### src/rtl/ascon_op_sequencer.sv
// ascon_op_sequencer
//
// Control front end for the Ascon core. Holds the three 128-bit operand
// registers, arbitrates writes to them between the SPI host (IDLE only) and
// the core writeback port (RUN only), launches the core with a one-cycle
// ready pulse, and supervises completion with a watchdog.
//
// Ports
//   clk, rst_n                   clock, asynchronous active-low reset
//   cmd_valid, cmd_mode[2:0]     host command request and operation mode (1..5)
//   cmd_ready                    high while a command can be accepted (IDLE)
//   host_wr_en/_sel/_data        host register write port
//   host_wr_blocked              one-cycle pulse after a dropped host write
//   reg0/1/2_128b                operand registers to the core
//   core_mode, core_ready        operation_mode / operation_ready to the core
//   core_wrback_en/_sel/_val     core writeback port
//   core_done                    core operation_done
//   busy                         high in LAUNCH, RUN and COMPLETE
//   done_irq                     one-cycle completion pulse
//   status[1:0]                  sticky: 00 ok, 01 timeout, 10 rejected command
module ascon_op_sequencer #(
  parameter int TIMEOUT_CYCLES = 255,
  parameter int CTR_W          = 8
) (
  input  logic         clk,
  input  logic         rst_n,
  input  logic         cmd_valid,
  input  logic [2:0]   cmd_mode,
  output logic         cmd_ready,
  input  logic         host_wr_en,
  input  logic [1:0]   host_wr_sel,
  input  logic [127:0] host_wr_data,
  output logic         host_wr_blocked,
  output logic [127:0] reg0_128b,
  output logic [127:0] reg1_128b,
  output logic [127:0] reg2_128b,
  output logic [2:0]   core_mode,
  output logic         core_ready,
  input  logic         core_wrback_en,
  input  logic [1:0]   core_wrback_sel,
  input  logic [127:0] core_wrback_val,
  input  logic         core_done,
  output logic         busy,
  output logic         done_irq,
  output logic [1:0]   status
);

  typedef enum logic [1:0] {IDLE, LAUNCH, RUN, COMPLETE} state_t;

  localparam logic [1:0]       STATUS_OK      = 2'b00;
  localparam logic [1:0]       STATUS_TIMEOUT = 2'b01;
  localparam logic [1:0]       STATUS_REJECT  = 2'b10;
  localparam logic [CTR_W-1:0] WDOG_LAST      = CTR_W'(TIMEOUT_CYCLES - 1);

  state_t             state_q, state_d;
  logic [127:0]       reg0_q, reg0_d;
  logic [127:0]       reg1_q, reg1_d;
  logic [127:0]       reg2_q, reg2_d;
  logic [2:0]         mode_q, mode_d;
  logic [1:0]         status_q, status_d;
  logic [CTR_W-1:0]   wdog_q, wdog_d;
  logic               blocked_q, blocked_d;
  logic               host_wr_ok;
  logic               core_wr_ok;

  function automatic logic mode_is_valid(input logic [2:0] m);
    return (m >= 3'd1) && (m <= 3'd5);
  endfunction

  always_comb begin
    state_d  = state_q;
    mode_d   = mode_q;
    status_d = status_q;
    wdog_d   = wdog_q;
    reg0_d   = reg0_q;
    reg1_d   = reg1_q;
    reg2_d   = reg2_q;

    case (state_q)
      IDLE: begin
        if (cmd_valid) begin
          if (mode_is_valid(cmd_mode)) begin
            mode_d   = cmd_mode;
            status_d = STATUS_OK;
            state_d  = LAUNCH;
          end else begin
            status_d = STATUS_REJECT;
          end
        end
      end
      LAUNCH: begin
        wdog_d  = '0;
        state_d = RUN;
      end
      RUN: begin
        wdog_d = wdog_q + CTR_W'(1);
        // core_done is tested first so it wins over a coincident timeout
        if (core_done) begin
          state_d = COMPLETE;
        end else if (wdog_q == WDOG_LAST) begin
          status_d = STATUS_TIMEOUT;
          state_d  = COMPLETE;
        end
      end
      COMPLETE: begin
        mode_d  = '0;
        state_d = IDLE;
      end
      default: state_d = IDLE;
    endcase

    // Host and core writers are separated by state, so they never collide.
    host_wr_ok = host_wr_en && (state_q == IDLE) && (host_wr_sel != 2'd3);
    core_wr_ok = core_wrback_en && (state_q == RUN) && (core_wrback_sel != 2'd3);

    if (host_wr_ok) begin
      case (host_wr_sel)
        2'd0:    reg0_d = host_wr_data;
        2'd1:    reg1_d = host_wr_data;
        default: reg2_d = host_wr_data;
      endcase
    end

    // Still honoured in the core_done cycle so the final tag lands.
    if (core_wr_ok) begin
      case (core_wrback_sel)
        2'd0:    reg0_d = core_wrback_val;
        2'd1:    reg1_d = core_wrback_val;
        default: reg2_d = core_wrback_val;
      endcase
    end

    blocked_d = host_wr_en && !host_wr_ok;
  end

  always_ff @(posedge clk or negedge rst_n) begin
    if (!rst_n) begin
      state_q   <= IDLE;
      reg0_q    <= '0;
      reg1_q    <= '0;
      reg2_q    <= '0;
      mode_q    <= '0;
      status_q  <= STATUS_OK;
      wdog_q    <= '0;
      blocked_q <= 1'b0;
    end else begin
      state_q   <= state_d;
      reg0_q    <= reg0_d;
      reg1_q    <= reg1_d;
      reg2_q    <= reg2_d;
      mode_q    <= mode_d;
      status_q  <= status_d;
      wdog_q    <= wdog_d;
      blocked_q <= blocked_d;
    end
  end

  assign cmd_ready       = (state_q == IDLE);
  assign busy            = (state_q != IDLE);
  assign core_ready      = (state_q == LAUNCH);
  assign done_irq        = (state_q == COMPLETE);
  assign core_mode       = mode_q;
  assign status          = status_q;
  assign host_wr_blocked = blocked_q;
  assign reg0_128b       = reg0_q;
  assign reg1_128b       = reg1_q;
  assign reg2_128b       = reg2_q;

endmodule
### config.mk
export PLATFORM = ihp-sg13g2
export DESIGN_NAME = ascon_op_sequencer
export DESIGN_NICKNAME = d
export VERILOG_FILES = /design/src/rtl/ascon_op_sequencer.sv
export SDC_FILE = /design/constraint.sdc
export NUM_CORES = 1
export LEC_CHECK = 0
export ABC_AREA = 1
export ABC_CLOCK_PERIOD_IN_PS = 2100
export BUFFER_PORTS_ARGS = -buffer_cell sg13g2_buf_4
export CAP_MARGIN = 25
export CORE_ASPECT_RATIO = 1.25
export CORE_MARGIN = 25
export CORE_UTILIZATION = 58
export DETAILED_ROUTE_END_ITERATION = 6
export GPL_ROUTABILITY_DRIVEN = 0
export PLACE_DENSITY = 0.88
export SYNTH_ARGS = -nofsm -noshare
export SYNTH_HDL_FRONTEND = slang
export SYNTH_SLANG_ARGS = --single-unit
### constraint.sdc
create_clock -name clk -period 2.1 [get_ports clk]
set_input_delay 0.315 -clock clk [delete_from_list [all_inputs] [get_ports clk]]
set_output_delay 0.315 -clock clk [all_outputs]
set_load 0.01 [all_outputs]
# Word level (Yosys, flattened, before mapping)
# Index checks and enable logic that the tools add are counted.
# Widths: inputs -> output; s select.
op_classes:
  mul: 0
  muxes: 26
  add_sub_neg: 1
  n_div: 0
  n_reduce_logical: 19
  n_bitwise: 0
  n_shift: 0
  order_cmp: 2
  eq_ne: 13
ops:
  columns: ["operator", "n"]
  rows:
  - ["$mux 128", 12]
  - ["$mux 2", 8]
  - ["$pmux 8 s2", 1]
  - ["$ne 2x2->1 const B", 5]
  - ["$add 8x1->8 const B", 1]
  - ["$eq 8x8->1 const B", 1]
  - ["$pmux 2 s4", 1]
  - ["$reduce_bool 2->1", 4]
  - ["$eq 2x1->1 const B", 3]
  - ["$logic_and 1x1->1", 6]
  - ["$logic_not 2->1", 3]
  - ["$mux 3", 2]
  - ["$pmux 3 s2", 1]
  - ["$reduce_and 3->1", 2]
  - ["$eq 2x2->1 const B", 2]
  - ["$pmux 2 s2", 1]
  - ["$reduce_and 4->1", 1]
  - ["$reduce_or 2->1", 2]
  - ["$ge 3x1->1 const B", 1]
  - ["$le 3x3->1 const B", 1]
  - ["$ne 3x3->1 const B", 1]
  - ["$ne 2x1->1 const B", 1]
  - ["$logic_not 1->1", 1]
totals:
  ram_bits: 0
  register_bits: 400
  n_memories: 0
  latch_bits: 0
  out_inout_bits: 394
  inputBits: 269
  wordCells: 69
  rom_bits: 0

# Longest topological paths before layout
# Gate-level depths: netlist (run 1).
logic_depth:
  depth_word: 6
  mapped_depth: 11
  ltp_nobuf: 8

# Worst setup path before layout (run 1)
# No wires, ideal clock.
synth_timing:
  path_kind: "flip-flop to flip-flop"
  from: "register state_q[1]"
  to: "register reg2_q[100], in the netlist reg2_128b[100]"
  path_stages_with_launch: 12
  setup_ns: 0.118
  slack_ns: 1.044
  required_time_ns: 1.982
  synth_period_minus_slack_ns: 1.056
  arrival_time_ns: 0.938
  path_buffers: 5
  path_cell_list: "dfrbpq_1 buf_8 inv_2 nor2_2 buf_8 nand4_1 buf_4 inv_4 buf_8 buf_16 a21oi_2 nand2_1"
synth_via:
  elab_chain_cells: 6
  elab_cells_between_ends: 9
  classes_between: "1 x eq/ne; 3 x mux; 5 x reduce/logical"
synth_lines:
  columns: ["element", "line_no", "text"]
  rows:
  - ["start, declared", "55", "state_t state_q, state_d;"]
  - ["start signal, assigned", "147", "state_q <= state_d;"]
  - ["$logic_not 2->1", "113", "host_wr_ok = host_wr_en && (state_q == IDLE) && (host_wr_sel != 2'd3);"]
  - ["$logic_and 1x1->1 (2 in series)", "113", null]
  - ["$mux 128", "116", "if (host_wr_ok) begin"]
  - ["$mux 128", "126", "case (core_wrback_sel)"]
  - ["$mux 128 *", "125", "if (core_wr_ok) begin"]
  - ["end signal, assigned", "150", "reg2_q <= reg2_d;"]
  - ["end, declared", "58", "logic [127:0] reg2_q, reg2_d;"]
# Mark *: on every way between the ends. The rest lies on a longest branch, timed or not.
# A chain may end at the register's enable or synchronous reset.

# Worst setup path after layout (run 1)
layout_timing:
  from: "register state_q[0]"
  to: "register reg1_q[53], in the netlist reg1_128b[53]"
layout_via:
  elab_chain_cells: 6
  elab_cells_between_ends: 9
  classes_between: "1 x eq/ne; 3 x mux; 5 x reduce/logical"
layout_lines:
  columns: ["element", "line_no", "text"]
  rows:
  - ["$logic_not 2->1", "113", null]
  - ["$logic_and 1x1->1 (2 in series)", "113", null]
  - ["$mux 128", "116", null]
  - ["$mux 128", "126", null]
  - ["$mux 128 *", "125", null]
  - ["end signal, assigned", "149", "reg1_q <= reg1_d;"]
  - ["end, declared", "57", "logic [127:0] reg1_q, reg1_d;"]
# Marked as above.

==> results by group, run 1 <==
STA
  • Endpoints failing hold: 0
  • Max frequency: 616 MHz
  • Final setup viols: 0
  • RSZ-0062 raised after global routing: false
  • Crit path time final: 1.62 ns
  • Max-fanout violation count: 0
  • Final Cycle Share: 77.3%
  • Max Transition Viols Final: 0
  • Slew @ Worst Pin: 0.310 ns
  • Fin Setup TNS: 0 ns
  • Slew margin rel.: 87.6%
  • Worst Skew: between 0.007 and 0.008 ns

Cells and area
  • Area Growth Syn to Fin: 28.1%
  • N_diodes: 0
  • Share of cells above drive strength 1: between 30% and 40%
  • Final #Nets: roughly 3500
  • Fill cells: 2585
  • Storage cell area: 19600 um2
  • Area of the multi-input gates: 14600 um2
  • Final core occ: 75.5%

Floorplanning
  • Core ar.: roughly 67000 um2
  • Die Y-Extent: 341 um
  • Die Area: 96500 um2
  • Row count: 76
  • Starting Density: 58.9%
  • # IOs: 663
  • Die Width: 283 um
  • Tapcell Cnt: 0

Clock network
  • Clock buffer depth: 3
  • Skew-Pair Late Insertion Delay: between 0.2 and 0.3 ns
  • Total CTS buffers: 59
  • Post-CTS sizing: 0
  • Clk sinks: 400
  • Clk slew on worst S/H paths: around 0.030 ns
  • H-tree Lvls: 3
  • CTS root buffer: buf_16
  • Post-CTS Setup Inserts: 0
  • TritonCTS clock tree: done
  • Number of hold buffers added after cts: 0

Logic synthesis
  • Synth top area cells: dfrbpq_1 (50%), nand3_1 (9.0%), nand2_1 (7.6%)
  • Multiplexer area fraction after synthesis: 0%
  • Distinct cell type count after synthesis: 22
  • Complex-gate fraction of the synthesized area: between 10% and 20%
  • Mapped Area: approximately 39000 um2
  • Synth warn: 1
  • Post-synthesis xor/xnor area fraction: 0%
  • #FFs+latches synth: 400
  • Synth top area share: 49.8%
  • Cell taking the most area after synthesis: dfrbpq_1
  • Syn_area_per_cell: between 15 and 20 um2
  • Syn nets: 2616
  • Main combinational cell family by area after synthesis: simple AND/OR/NAND/NOR gates
  • Mapped Cells: 2347
  • Simple-gate portion of the synthesized area: 26.7%
  • Post-synthesis sequential area ratio: 49.8%

GRT
  • Largest net degree at the start of global routing: 9
  • Initial antenna violation count: 0
  • First-pass GRT wire length: 170000 um
  • Grt total ovfl: 0
  • Total GRT Usage: 15.5%
  • Number of global-route vias before repair: 20800

Worst setup path
  • Crit Path Class: flop to flop
  • Largest delay contributor family on the critical path: buffers and inverters
  • Slowest stage cell, crit path: buf_1
  • Startpoint Class: flop
  • Crit path DAT: 1.79 ns
  • Crit path buffers/inverters: 4
  • Critical Path RT: 2.27 ns
  • CP Capture Type: flop
  • Worst path cell trace: nor2_2 -> nand4_1 -> buf_1 -> buf_1 -> buf_1 -> buf_1 -> nand3_1 -> nand2_1
  • CP peak stage delay: between 0.2 and 0.3 ns
  • CP dominant cell by count: buf_1
  • Crit Path Max Fanout: 8

Placed design
  • # port buffers: 662
  • DP Wirelength: approximately 96000 um

Power
  • Maximum VDD drop: 8.73 mV
  • Static leakage: around 1.5 uW
  • Pwr dens: 653 nW/um2

Routing
  • DR vias: approximately 21000
  • Routed len/inst: 36.2 um
  • First-pass DRT Iterations: 5
  • Post-route ant nets: 0
  • Number of DRC markers in iteration 0: 1755
  • WL final: 118000 um
  • DR vias/cell: 6.41
  • Final routed DRC violation total: 0

Flow run
  • Max cap viols: 0

Run status
  • Status: finished clean

Worst hold path
  • Worst Hold Class: input pin to flop
## area by class of cell
| type | count | share of cell area (%) |
|---|---|---|
| clock buffer | 65 | 5.85 |
| inverter | 151 | 1.67 |
| multi-input combinational | 1615 | 29.0 |
| sequential | 400 | 38.9 |
| timing repair buffer | 1022 | 24.5 |
## kinds of logic after synthesis
family,after synthesis
AO/OA/AOI/OAI,395
AND/OR/NAND/NOR,1220
flip-flops,400
buffers and inverters,332
## cells in the final DEF, fill, tap and decap left out
cell | synthesis | routed
nor3_1 | 4 | 4
nor2b_1 | 1 | 1
a21oi_1 | 290 | 290
nor2_2 | 243 | 243
buf_1 | 2 | 323
buf_8 | 63 | 2
o21ai_1 | 4 | 4
a21oi_2 | 100 | 100
nand4_1 | 10 | 10
inv_2 | 2 | 2
nand2b_1 | 2 | 2
buf_16 | 38 | 65
buf_2 | 20 | 30
buf_4 | 58 | 667
inv_1 | 146 | 146
nand2_2 | 2 | 2
dfrbpq_1 | 400 | 400
nand3_1 | 389 | 389
inv_4 | 3 | 3
nand2_1 | 410 | 410
a22oi_1 | 1 | 1
nor2_1 | 159 | 159
## power breakdown
| group | switching, uW | internal (uW) |
|---|---|---|
| Clock | 2310 | 4490 |
| Combinational | 4480 | 4890 |
| Sequential | 1640 | 15100 |
| Total | 8430 | 24400 |
## state kept, by name (all words and copies together), names as in the netlist
| signal | count |
|---|---|
| status | 2 |
| state_q | 2 |
| core_mode | 3 |
| reg2_128b | 128 |
| host_wr_blocked | 1 |
| reg1_128b | 128 |
| reg0_128b | 128 |
| wdog_q | 8 |
## per-layer routing
layer	up-vias	GRT usage [%]	routed length [um]	part of all wire [%]
Metal2	9971	36.5	54600	46
Metal5	-	0.0390	287	0.24
Metal1	9826	-	-	-
Metal3	1033	25.3	55000	47
Metal4	26	1.36	7870	6.7
## worst reg2reg max path: cells and delay by family, from the launching register on
kind	cells	stage delay, ns
AND/OR/NAND/NOR	4	0.35
flip-flops	1	0.23
buffers and inverters	4	0.92
## final timing paths
| check | start | cells past startpoint | end | slack, ns |
|---|---|---|---|---|
| worst max-delay path | state_q[0] | 8 | reg1_128b[53] | 0.48 |
| min in group asynchronous | rst_n | 2 | reg2_128b[4] | 0.40 |
| max in group asynchronous | rst_n | 4 | reg2_128b[25] | 1.08 |
| worst min register to register | status[0] | 2 | status[0] | 0.30 |
| worst max register to register | state_q[0] | 8 | reg1_128b[53] | 0.48 |
| worst min-delay path | host_wr_en | 3 | host_wr_blocked | 0.19 |
## metrics by stage
stage                     hold WS [ns]  power [uW]  area (um2)  setup slack [ns]  std cells
after floorplan                  0.287       20000       39300              1.04       2347
after global placement           0.282       25600       47400             0.400       3188
after detailed placement         0.291       26000       47400             0.356       3188
after CTS                        0.139       32800       50400             0.447       3253
after global routing             0.147       34000       50400             0.301       3253
final                            0.194       32900       50400             0.477       3253
## cell usage after synthesis
| cell | n |
|---|---|
| nand2_1 | 410 |
| dfrbpq_1 | 400 |
| nand3_1 | 389 |
| a21oi_1 | 290 |
| nor2_2 | 243 |
| nor2_1 | 159 |
| inv_1 | 146 |
| a21oi_2 | 100 |
| buf_8 | 63 |
| buf_4 | 58 |
| buf_16 | 38 |
| buf_2 | 20 |
| nand4_1 | 10 |
| nor3_1 | 4 |
| o21ai_1 | 4 |
| inv_4 | 3 |
| buf_1 | 2 |
| inv_2 | 2 |
| nand2_2 | 2 |
| nand2b_1 | 2 |
| a22oi_1 | 1 |
| nor2b_1 | 1 |
(Power assumes the default switching activity.)
==> run 2, diff against run 1 <==
Settings changed: ABC_CLOCK_PERIOD_IN_PS 2100 to 1500, CORE_UTILIZATION 58 to 54, PLACE_DENSITY 0.88 to 0.83.
Clock period 2.1 ns to 1.5 ns, I/O delays scaled along.
==> run 2 against run 1 <==
Compared with the run above: cell count rose by 0.61%; cell area rose by 1.3%; critical endpoint is now reg1_128b[99]; critical path type unchanged; largest cell class unchanged; largest power group unchanged; sequential share of layout area fell by 0.50 points; worst setup slack got worse by 0.42 ns; highest routed layer unchanged.
==> results by group, run 2 (synthesis results as in run 1) <==
GRT
  • Number of global-route vias before repair: 20900 (was 20800)
  • First-pass GRT wire length: 171000 um (was 170000 um)
  • Total GRT Usage: 15.0% (was 15.5%)
  • Initial antenna violation count: 0 (unchanged)
  • Largest net degree at the start of global routing: 9 (unchanged)
  • Grt total ovfl: 0 (unchanged)

Cells and area
  • Most common cell after layout, fill and taps aside: buf_4 (unchanged)
  • N_diodes: 0 (unchanged)
  • Post-route cell area: 51000 um2 (was 50400 um2)
  • Share of cells above drive strength 1: 36.1% (was 34.2%)
  • Area Growth Syn to Fin: 29.8% (was 28.1%)
  • Most frequent cells in the layout: buf_4 (690), nand2_1 (410), dfrbpq_1 (400) (was buf_4 (667), nand2_1 (410), dfrbpq_1 (400))
  • Final #Nets: 3538 (was 3518)

Clock network
  • Skew-Pair Late Insertion Delay: 0.29 ns (about the same)
  • Clk sinks: 400 (unchanged)
  • Number of hold buffers added after cts: 0 (unchanged)
  • H-tree Lvls: 3 (unchanged)
  • CTS root buffer: buf_16 (unchanged)
  • Clk slew on worst S/H paths: 0.03 ns (about the same)
  • Post-CTS Setup Inserts: 0 (unchanged)
  • Total CTS buffers: 59 (unchanged)
  • Clock buffer depth: 3 (unchanged)
  • Post-CTS sizing: 0 (unchanged)
  • TritonCTS clock tree: done (unchanged)

Floorplanning
  • Tapcell Cnt: 0 (unchanged)
  • Row count: 79 (was 76)
  • Core ar.: 71800 um2 (was 66700 um2)
  • Die Width: 291 um (was 283 um)
  • Die Area: 102000 um2 (was 96500 um2)
  • # IOs: 663 (unchanged)
  • Starting Density: 54.7% (was 58.9%)
  • Die Y-Extent: 352 um (was 341 um)

Worst setup path
  • CP endpoint: reg1_128b[99] (was reg1_128b[53])
  • Crit path DAT: 1.61 ns (was 1.79 ns)
  • Crit path buffers/inverters: 5 (was 4)
  • Largest delay contributor family on the critical path: buffers and inverters (unchanged)
  • Slowest stage cell, crit path: nand4_1 (was buf_1)
  • Start of the worst register-to-register path: state_q[1] (was state_q[0])
  • R2r setup slk: 0.06 ns (was 0.48 ns)
  • CP dominant cell by count: buf_2 (was buf_1)
  • Worst path cell trace: inv_2 -> nor2_2 -> nand4_1 -> buf_8 -> buf_2 -> buf_2 -> buf_2 -> nand3_1 -> nand2_1 (was nor2_2 -> nand4_1 -> buf_1 -> buf_1 -> buf_1 -> buf_1 -> nand3_1 -> nand2_1)
  • Crit. path cell count: 9 (was 8)
  • Startpoint Class: flop (unchanged)
  • Critical path launch point: state_q[1] (was state_q[0])
  • Reg2Reg Depth: 9 (was 8)
  • CP Capture Type: flop (unchanged)
  • Critical Path RT: 1.67 ns (was 2.27 ns)
  • Crit Path Class: flop to flop (unchanged)
  • Crit Path Max Fanout: 8 (unchanged)
  • R2R Path End: reg1_128b[99] (was reg1_128b[53])
  • CP peak stage delay: 0.25 ns (was 0.26 ns)

Placed design
  • Pre-CTS setup slack: 0.0491 ns (was 0.356 ns)
  • Area post-placement: 48100 um2 (was 47400 um2)
  • DP Wirelength: 99700 um (was 96400 um)
  • # port buffers: 662 (unchanged)

Routing
  • Number of DRC markers in iteration 0: 1587 (was 1755)
  • DR vias: 20300 (was 20900)
  • Routed len/inst: 36.7 um (was 36.2 um)
  • WL final: 120000 um (was 118000 um)
  • DR vias/cell: 6.20 (was 6.41)
  • First-pass DRT Iterations: 5 (unchanged)
  • Metal4 Wirelength: 4330 um (was 7870 um)
  • Wl on Metal2: 51200 um (was 54600 um)
  • Post-route ant nets: 0 (unchanged)
  • Metal3 Routed Length: 64200 um (was 55000 um)
  • Final routed DRC violation total: 0 (unchanged)

Power
  • Pwr dens: 909 nW/um2 (was 653 nW/um2)
  • Static leakage: 1.80 uW (was 1.54 uW)
  • Maximum VDD drop: 10.9 mV (was 8.73 mV)

Flow run
  • Max cap viols: 0 (unchanged)

Worst hold path
  • Worst Hold Class: input pin to flop (unchanged)

STA
  • Slew margin rel.: 85.3% (was 87.6%)
  • Max-fanout violation count: 0 (unchanged)
  • Slew @ Worst Pin: 0.370 ns (was 0.310 ns)
  • Endpoints failing hold: 0 (unchanged)
  • Final WS setup: 0.0587 ns (was 0.477 ns)
  • Final setup viols: 0 (unchanged)
  • Crit path time final: 1.44 ns (was 1.62 ns)
  • Fin Setup TNS: 0 ns (unchanged)
  • RSZ-0062 raised after global routing: false (unchanged)
  • Max frequency: 694 MHz (was 616 MHz)
  • Final Cycle Share: 96.1% (was 77.3%)
  • Worst Skew: 0.00613 ns (was 0.00755 ns)
  • Max Transition Viols Final: 0 (unchanged)

Run status
  • Status: finished clean (unchanged)
run 2: through the flow:
stage               hold slack, ns  power, uW  utilization (%)  instances
CTS                         0.0451      46200             71.0       3273
detailed placement           0.290      36600             66.9       3208
global route                0.0447      47800             71.0       3273
floorplan                    0.287      28000                -       2347
global placement             0.276      36200             66.9       3207
finish                      0.0924      46400             71.0       3273
run 2: report_power, final:
part / internal (uW) / total (uW) / switching (uW)
clock network: 6290 / 9510 / 3220
registers: 21100 / 23300 / 2230
logic: 6960 / 13500 / 6560
total: 34300 / 46400 / 12000
run 2: layer usage:
layer / part of all wire (%) / track usage (%) / vias to the layer above
Metal1: - / - / 9861
Metal2: 43 / 31.4 / 9650
Metal3: 54 / 28.1 / 762
Metal4: 3.6 / 0.443 / 15
Metal5: 0.21 / 0.0905 / -
run 2: cell type report:
class | count | area [um2]
fill | 3085 | 20800
sequential | 400 | 19600
multi-input combinational | 1615 | 14600
timing repair buffer | 1042 | 13000
clock buffer | 65 | 2950
inverter | 151 | 842
run 2: how the worst min path moves through the flow:
stage                       startpoint               to  slack, ns  depth (start not counted)
final                       host_wr_en  host_wr_blocked       0.09                          3
after global routing        host_wr_en  host_wr_blocked       0.04                          3
after floorplan              status[0]        status[0]       0.29                          2
after detailed placement  core_mode[0]     core_mode[0]       0.29                          2
after global placement       status[0]        status[0]       0.28                          2
after CTS                   host_wr_en  host_wr_blocked       0.05                          3
run 2: worst reg2reg max path: stages, from the launching register on:
cell      delay (ns)
dfrbpq_1        0.23
inv_2           0.05
nor2_2          0.09
nand4_1         0.25
buf_8           0.16
buf_2           0.11
buf_2           0.15
buf_2           0.15
nand3_1         0.07
nand2_1         0.07
==> run 3, diff against run 2 <==
Settings changed: ABC_AREA 1 to unset, CORE_UTILIZATION 54 to 53.
==> run 3 against run 2 <==
Compared with the run above: non-clock buffer count fell by 85; synthesized area decreased by 8.0%; clock power about the same; sequential power increased by 3%; global-route usage down 0.92 points; register-to-register slack about the same; synthesized cell count is 30% lower; clock skew grew 0.0033 ns; critical path depth stayed put; largest power group unchanged; worst setup slack improved by 0.0027 ns; power grew 7.5%; highest routed layer unchanged; wire length is 10% lower.
==> results by group, run 3 <==
Run status
  • Status: finished clean (unchanged)

Logic synthesis
  • Synth warn: 1 (unchanged)
  • Distinct cell type count after synthesis: 26 (was 22)
  • Mapped Cells: 1640 (was 2347)
  • Synth top area cells: dfrbpq_1 (54%), mux2_1 (26%), a22oi_1 (3.9%) (was dfrbpq_1 (50%), nand3_1 (9.0%), nand2_1 (7.6%))
  • Mapped Area: 36200 um2 (was 39300 um2)
  • Post-synthesis xor/xnor area fraction: 0.0401% (was 0%)
  • Leading cell type by number of instances after synthesis: mux2_1 (was nand2_1)
  • #FFs+latches synth: 400 (unchanged)
  • Multiplexer area fraction after synthesis: 26.0% (was 0%)
  • Complex-gate fraction of the synthesized area: 7.44% (was 10.5%)
  • Main combinational cell family by area after synthesis: multiplexers (was simple AND/OR/NAND/NOR gates)
  • Cell taking the most area after synthesis: dfrbpq_1 (unchanged)
  • Synth Flop Type: dfrbpq_1 (unchanged)
  • Syn nets: 1909 (was 2616)
  • Most instantiated cells after synthesis: mux2_1 (518), dfrbpq_1 (400), inv_1 (139) (was nand2_1 (410), dfrbpq_1 (400), nand3_1 (389))
  • Synth top area share: 54.2% (was 49.8%)
  • Syn_area_per_cell: 22.1 um2 (was 16.8 um2)
  • Simple-gate portion of the synthesized area: 4.49% (was 26.7%)
  • Post-synthesis sequential area ratio: 54.2% (was 49.8%)

STA
  • Final setup viols: 0 (unchanged)
  • Slew @ Worst Pin: 0.284 ns (was 0.370 ns)
  • Final WS setup: 0.0614 ns (was 0.0587 ns)
  • Fin Setup TNS: 0 ns (unchanged)
  • Final Cycle Share: 95.9% (was 96.1%)
  • Max-fanout violation count: 0 (unchanged)
  • Endpoints failing hold: 0 (unchanged)
  • Slew margin rel.: 88.7% (was 85.3%)
  • Max frequency: 695 MHz (was 694 MHz)
  • Max Transition Viols Final: 0 (unchanged)
  • Worst Skew: 0.00942 ns (was 0.00613 ns)
  • Crit path time final: 1.44 ns (about the same)

Worst setup path
  • Worst path cell trace: or2_2 -> inv_4 -> nand4_1 -> buf_2 -> buf_4 -> buf_4 -> buf_2 -> mux2_1 -> mux2_1 (was inv_2 -> nor2_2 -> nand4_1 -> buf_8 -> buf_2 -> buf_2 -> buf_2 -> nand3_1 -> nand2_1)
  • CP Capture Type: flop (unchanged)
  • Critical path launch point: state_q[0] (was state_q[1])
  • Startpoint Class: flop (unchanged)
  • Crit path buffers/inverters: 5 (unchanged)
  • Critical Path RT: 1.66 ns (was 1.67 ns)
  • Start of the worst register-to-register path: state_q[0] (was state_q[1])
  • Slowest stage cell, crit path: dfrbpq_1 (was nand4_1)
  • Largest delay contributor family on the critical path: buffers and inverters (unchanged)
  • CP peak stage delay: 0.23 ns (was 0.25 ns)
  • Crit Path Class: flop to flop (unchanged)
  • Crit Path Max Fanout: 8 (unchanged)
  • Crit path DAT: 1.60 ns (was 1.61 ns)

Routing
  • First-pass DRT Iterations: 5 (unchanged)
  • Metal4 Wirelength: 4070 um (was 4330 um)
  • Post-route ant nets: 0 (unchanged)
  • WL final: 108000 um (was 120000 um)
  • Wl on Metal2: 53800 um (was 51200 um)
  • Number of DRC markers in iteration 0: 1172 (was 1587)
  • Final routed DRC violation total: 0 (unchanged)
  • DR vias: 16400 (was 20300)
  • Metal3 Routed Length: 49700 um (was 64200 um)
  • Routed len/inst: 42.5 um (was 36.7 um)
  • DR vias/cell: 6.49 (was 6.20)

Power
  • Maximum VDD drop: 11.0 mV (was 10.9 mV)
  • Static leakage: 1.62 uW (was 1.80 uW)
  • Pwr Total: 49800 uW (was 46400 uW)
  • Pwr dens: 1010 nW/um2 (was 909 nW/um2)

Worst hold path
  • Worst Hold Class: input pin to flop (unchanged)
  • Worst Hold Launch: core_wrback_val[2] (was host_wr_en)

Floorplanning
  • Die Area: 97100 um2 (was 102000 um2)
  • # IOs: 663 (unchanged)
  • Core ar.: 66900 um2 (was 71800 um2)
  • Die Y-Extent: 342 um (was 352 um)
  • Starting Density: 54.1% (was 54.7%)
  • Tapcell Cnt: 0 (unchanged)
  • Row count: 76 (was 79)
  • Die Width: 284 um (was 291 um)

GRT
  • Number of global-route vias before repair: 17300 (was 20900)
  • GRT Metal2 Usage: 33.7% (was 31.4%)
  • Grt total ovfl: 0 (unchanged)
  • Largest net degree at the start of global routing: 9 (unchanged)
  • Busiest grt layer: Metal2 (unchanged)
  • Initial antenna violation count: 0 (unchanged)
  • Total GRT Usage: 14.0% (was 15.0%)
  • GR Metal4 Demand/Resource: 0.765% (was 0.443%)
  • GR Layer Usage Metal3: 22.8% (was 28.1%)
  • First-pass GRT wire length: 152000 um (was 171000 um)

Clock network
  • Clk slew on worst S/H paths: 0.03 ns (about the same)
  • Number of hold buffers added after cts: 0 (unchanged)
  • Total CTS buffers: 59 (unchanged)
  • Clk sinks: 400 (unchanged)
  • Skew-Pair Late Insertion Delay: 0.28 ns (was 0.29 ns)
  • Clock buffer depth: 3 (unchanged)
  • H-tree Lvls: 3 (unchanged)
  • CTS root buffer: buf_16 (unchanged)
  • TritonCTS clock tree: done (unchanged)

Placed design
  • Pre-CTS setup slack: 0.00103 ns (was 0.0491 ns)
  • Area post-placement: 46500 um2 (was 48100 um2)
  • # port buffers: 662 (unchanged)
  • DP Wirelength: 88200 um (was 99700 um)

Cells and area
  • N_diodes: 0 (unchanged)
  • Post-route cell area: 49500 um2 (was 51000 um2)
  • Most common cell after layout, fill and taps aside: buf_4 (unchanged)
  • Share of cells above drive strength 1: 33.3% (was 36.1%)
  • Most frequent cells in the layout: buf_4 (698), mux2_1 (518), dfrbpq_1 (400) (was buf_4 (690), nand2_1 (410), dfrbpq_1 (400))
  • Final #Nets: 2798 (was 3538)
  • Area Growth Syn to Fin: 36.8% (was 29.8%)

Flow run
  • Max cap viols: 0 (unchanged)
[run 3: timing repair]
action | 4_1_cts | 5_1_grt
cloned | 0 | 0
setup endpoints to repair | 10 | 121
setup buffers | 0 | 1
resized for setup | 2 | 10
pin swaps | 0 | 1
[run 3: layout make-up]
cell class                      instances  area [um2]
Timing Repair Buffer                  957       12400
Clock buffer                           65        2950
Inverter                              140         767
Fill cell                            2538       17400
Sequential cell                       400       19600
Multi-Input combinational cell        971       13800
[run 3: metal layers]
metal	up-vias	share of wire (%)
Metal1	7882	-
Metal2	8015	50
Metal3	541	46
Metal4	11	3.8
Metal5	-	0.11
[run 3: logic make-up after synthesis]
group / count (synthesis)
mux: 518
flops: 400
compound gates: 271
buf+inv: 269
simple gates: 181
xor+xnor: 1
[run 3: path summary, 6_finish.rpt]
| check | end | depth (start not counted) | slack [ns] |
|---|---|---|---|
| max | reg1_128b[14] | 9 | 0.06 |
| min | reg0_128b[2] | 3 | 0.12 |
| max reg2reg | reg1_128b[14] | 9 | 0.06 |
| min reg2reg | reg0_128b[91] | 2 | 0.30 |
| max in group asynchronous | reg1_128b[65] | 5 | 0.59 |
| min in group asynchronous | reg2_128b[16] | 1 | 0.18 |
[run 3: per-stage QoR]
| stage | cells | util, % | hold WS, ns |
|---|---|---|---|
| 2_1_floorplan | 1640 | - | 0.297 |
| 3_3_place_gp | 2465 | 69.5 | 0.289 |
| 3_5_place_dp | 2467 | 69.5 | 0.293 |
| 4_1_cts | 2532 | 74.0 | 0.0690 |
| 5_1_grt | 2533 | 74.0 | 0.0722 |
| 6_report | 2533 | 74.0 | 0.120 |
[run 3: power by group]
part	switching, uW	internal [uW]	total (uW)
clock	3200	6290	9500
sequential	2430	21600	24100
combinational	6550	9720	16300
total	12200	37600	49800
[run 3: worst reg2reg max path, delay by kind of cell (launching register included)]
family	cells	stage delay [ns]
buf+inv	5	0.51
flops	1	0.23
mux	2	0.27
simple gates	2	0.32
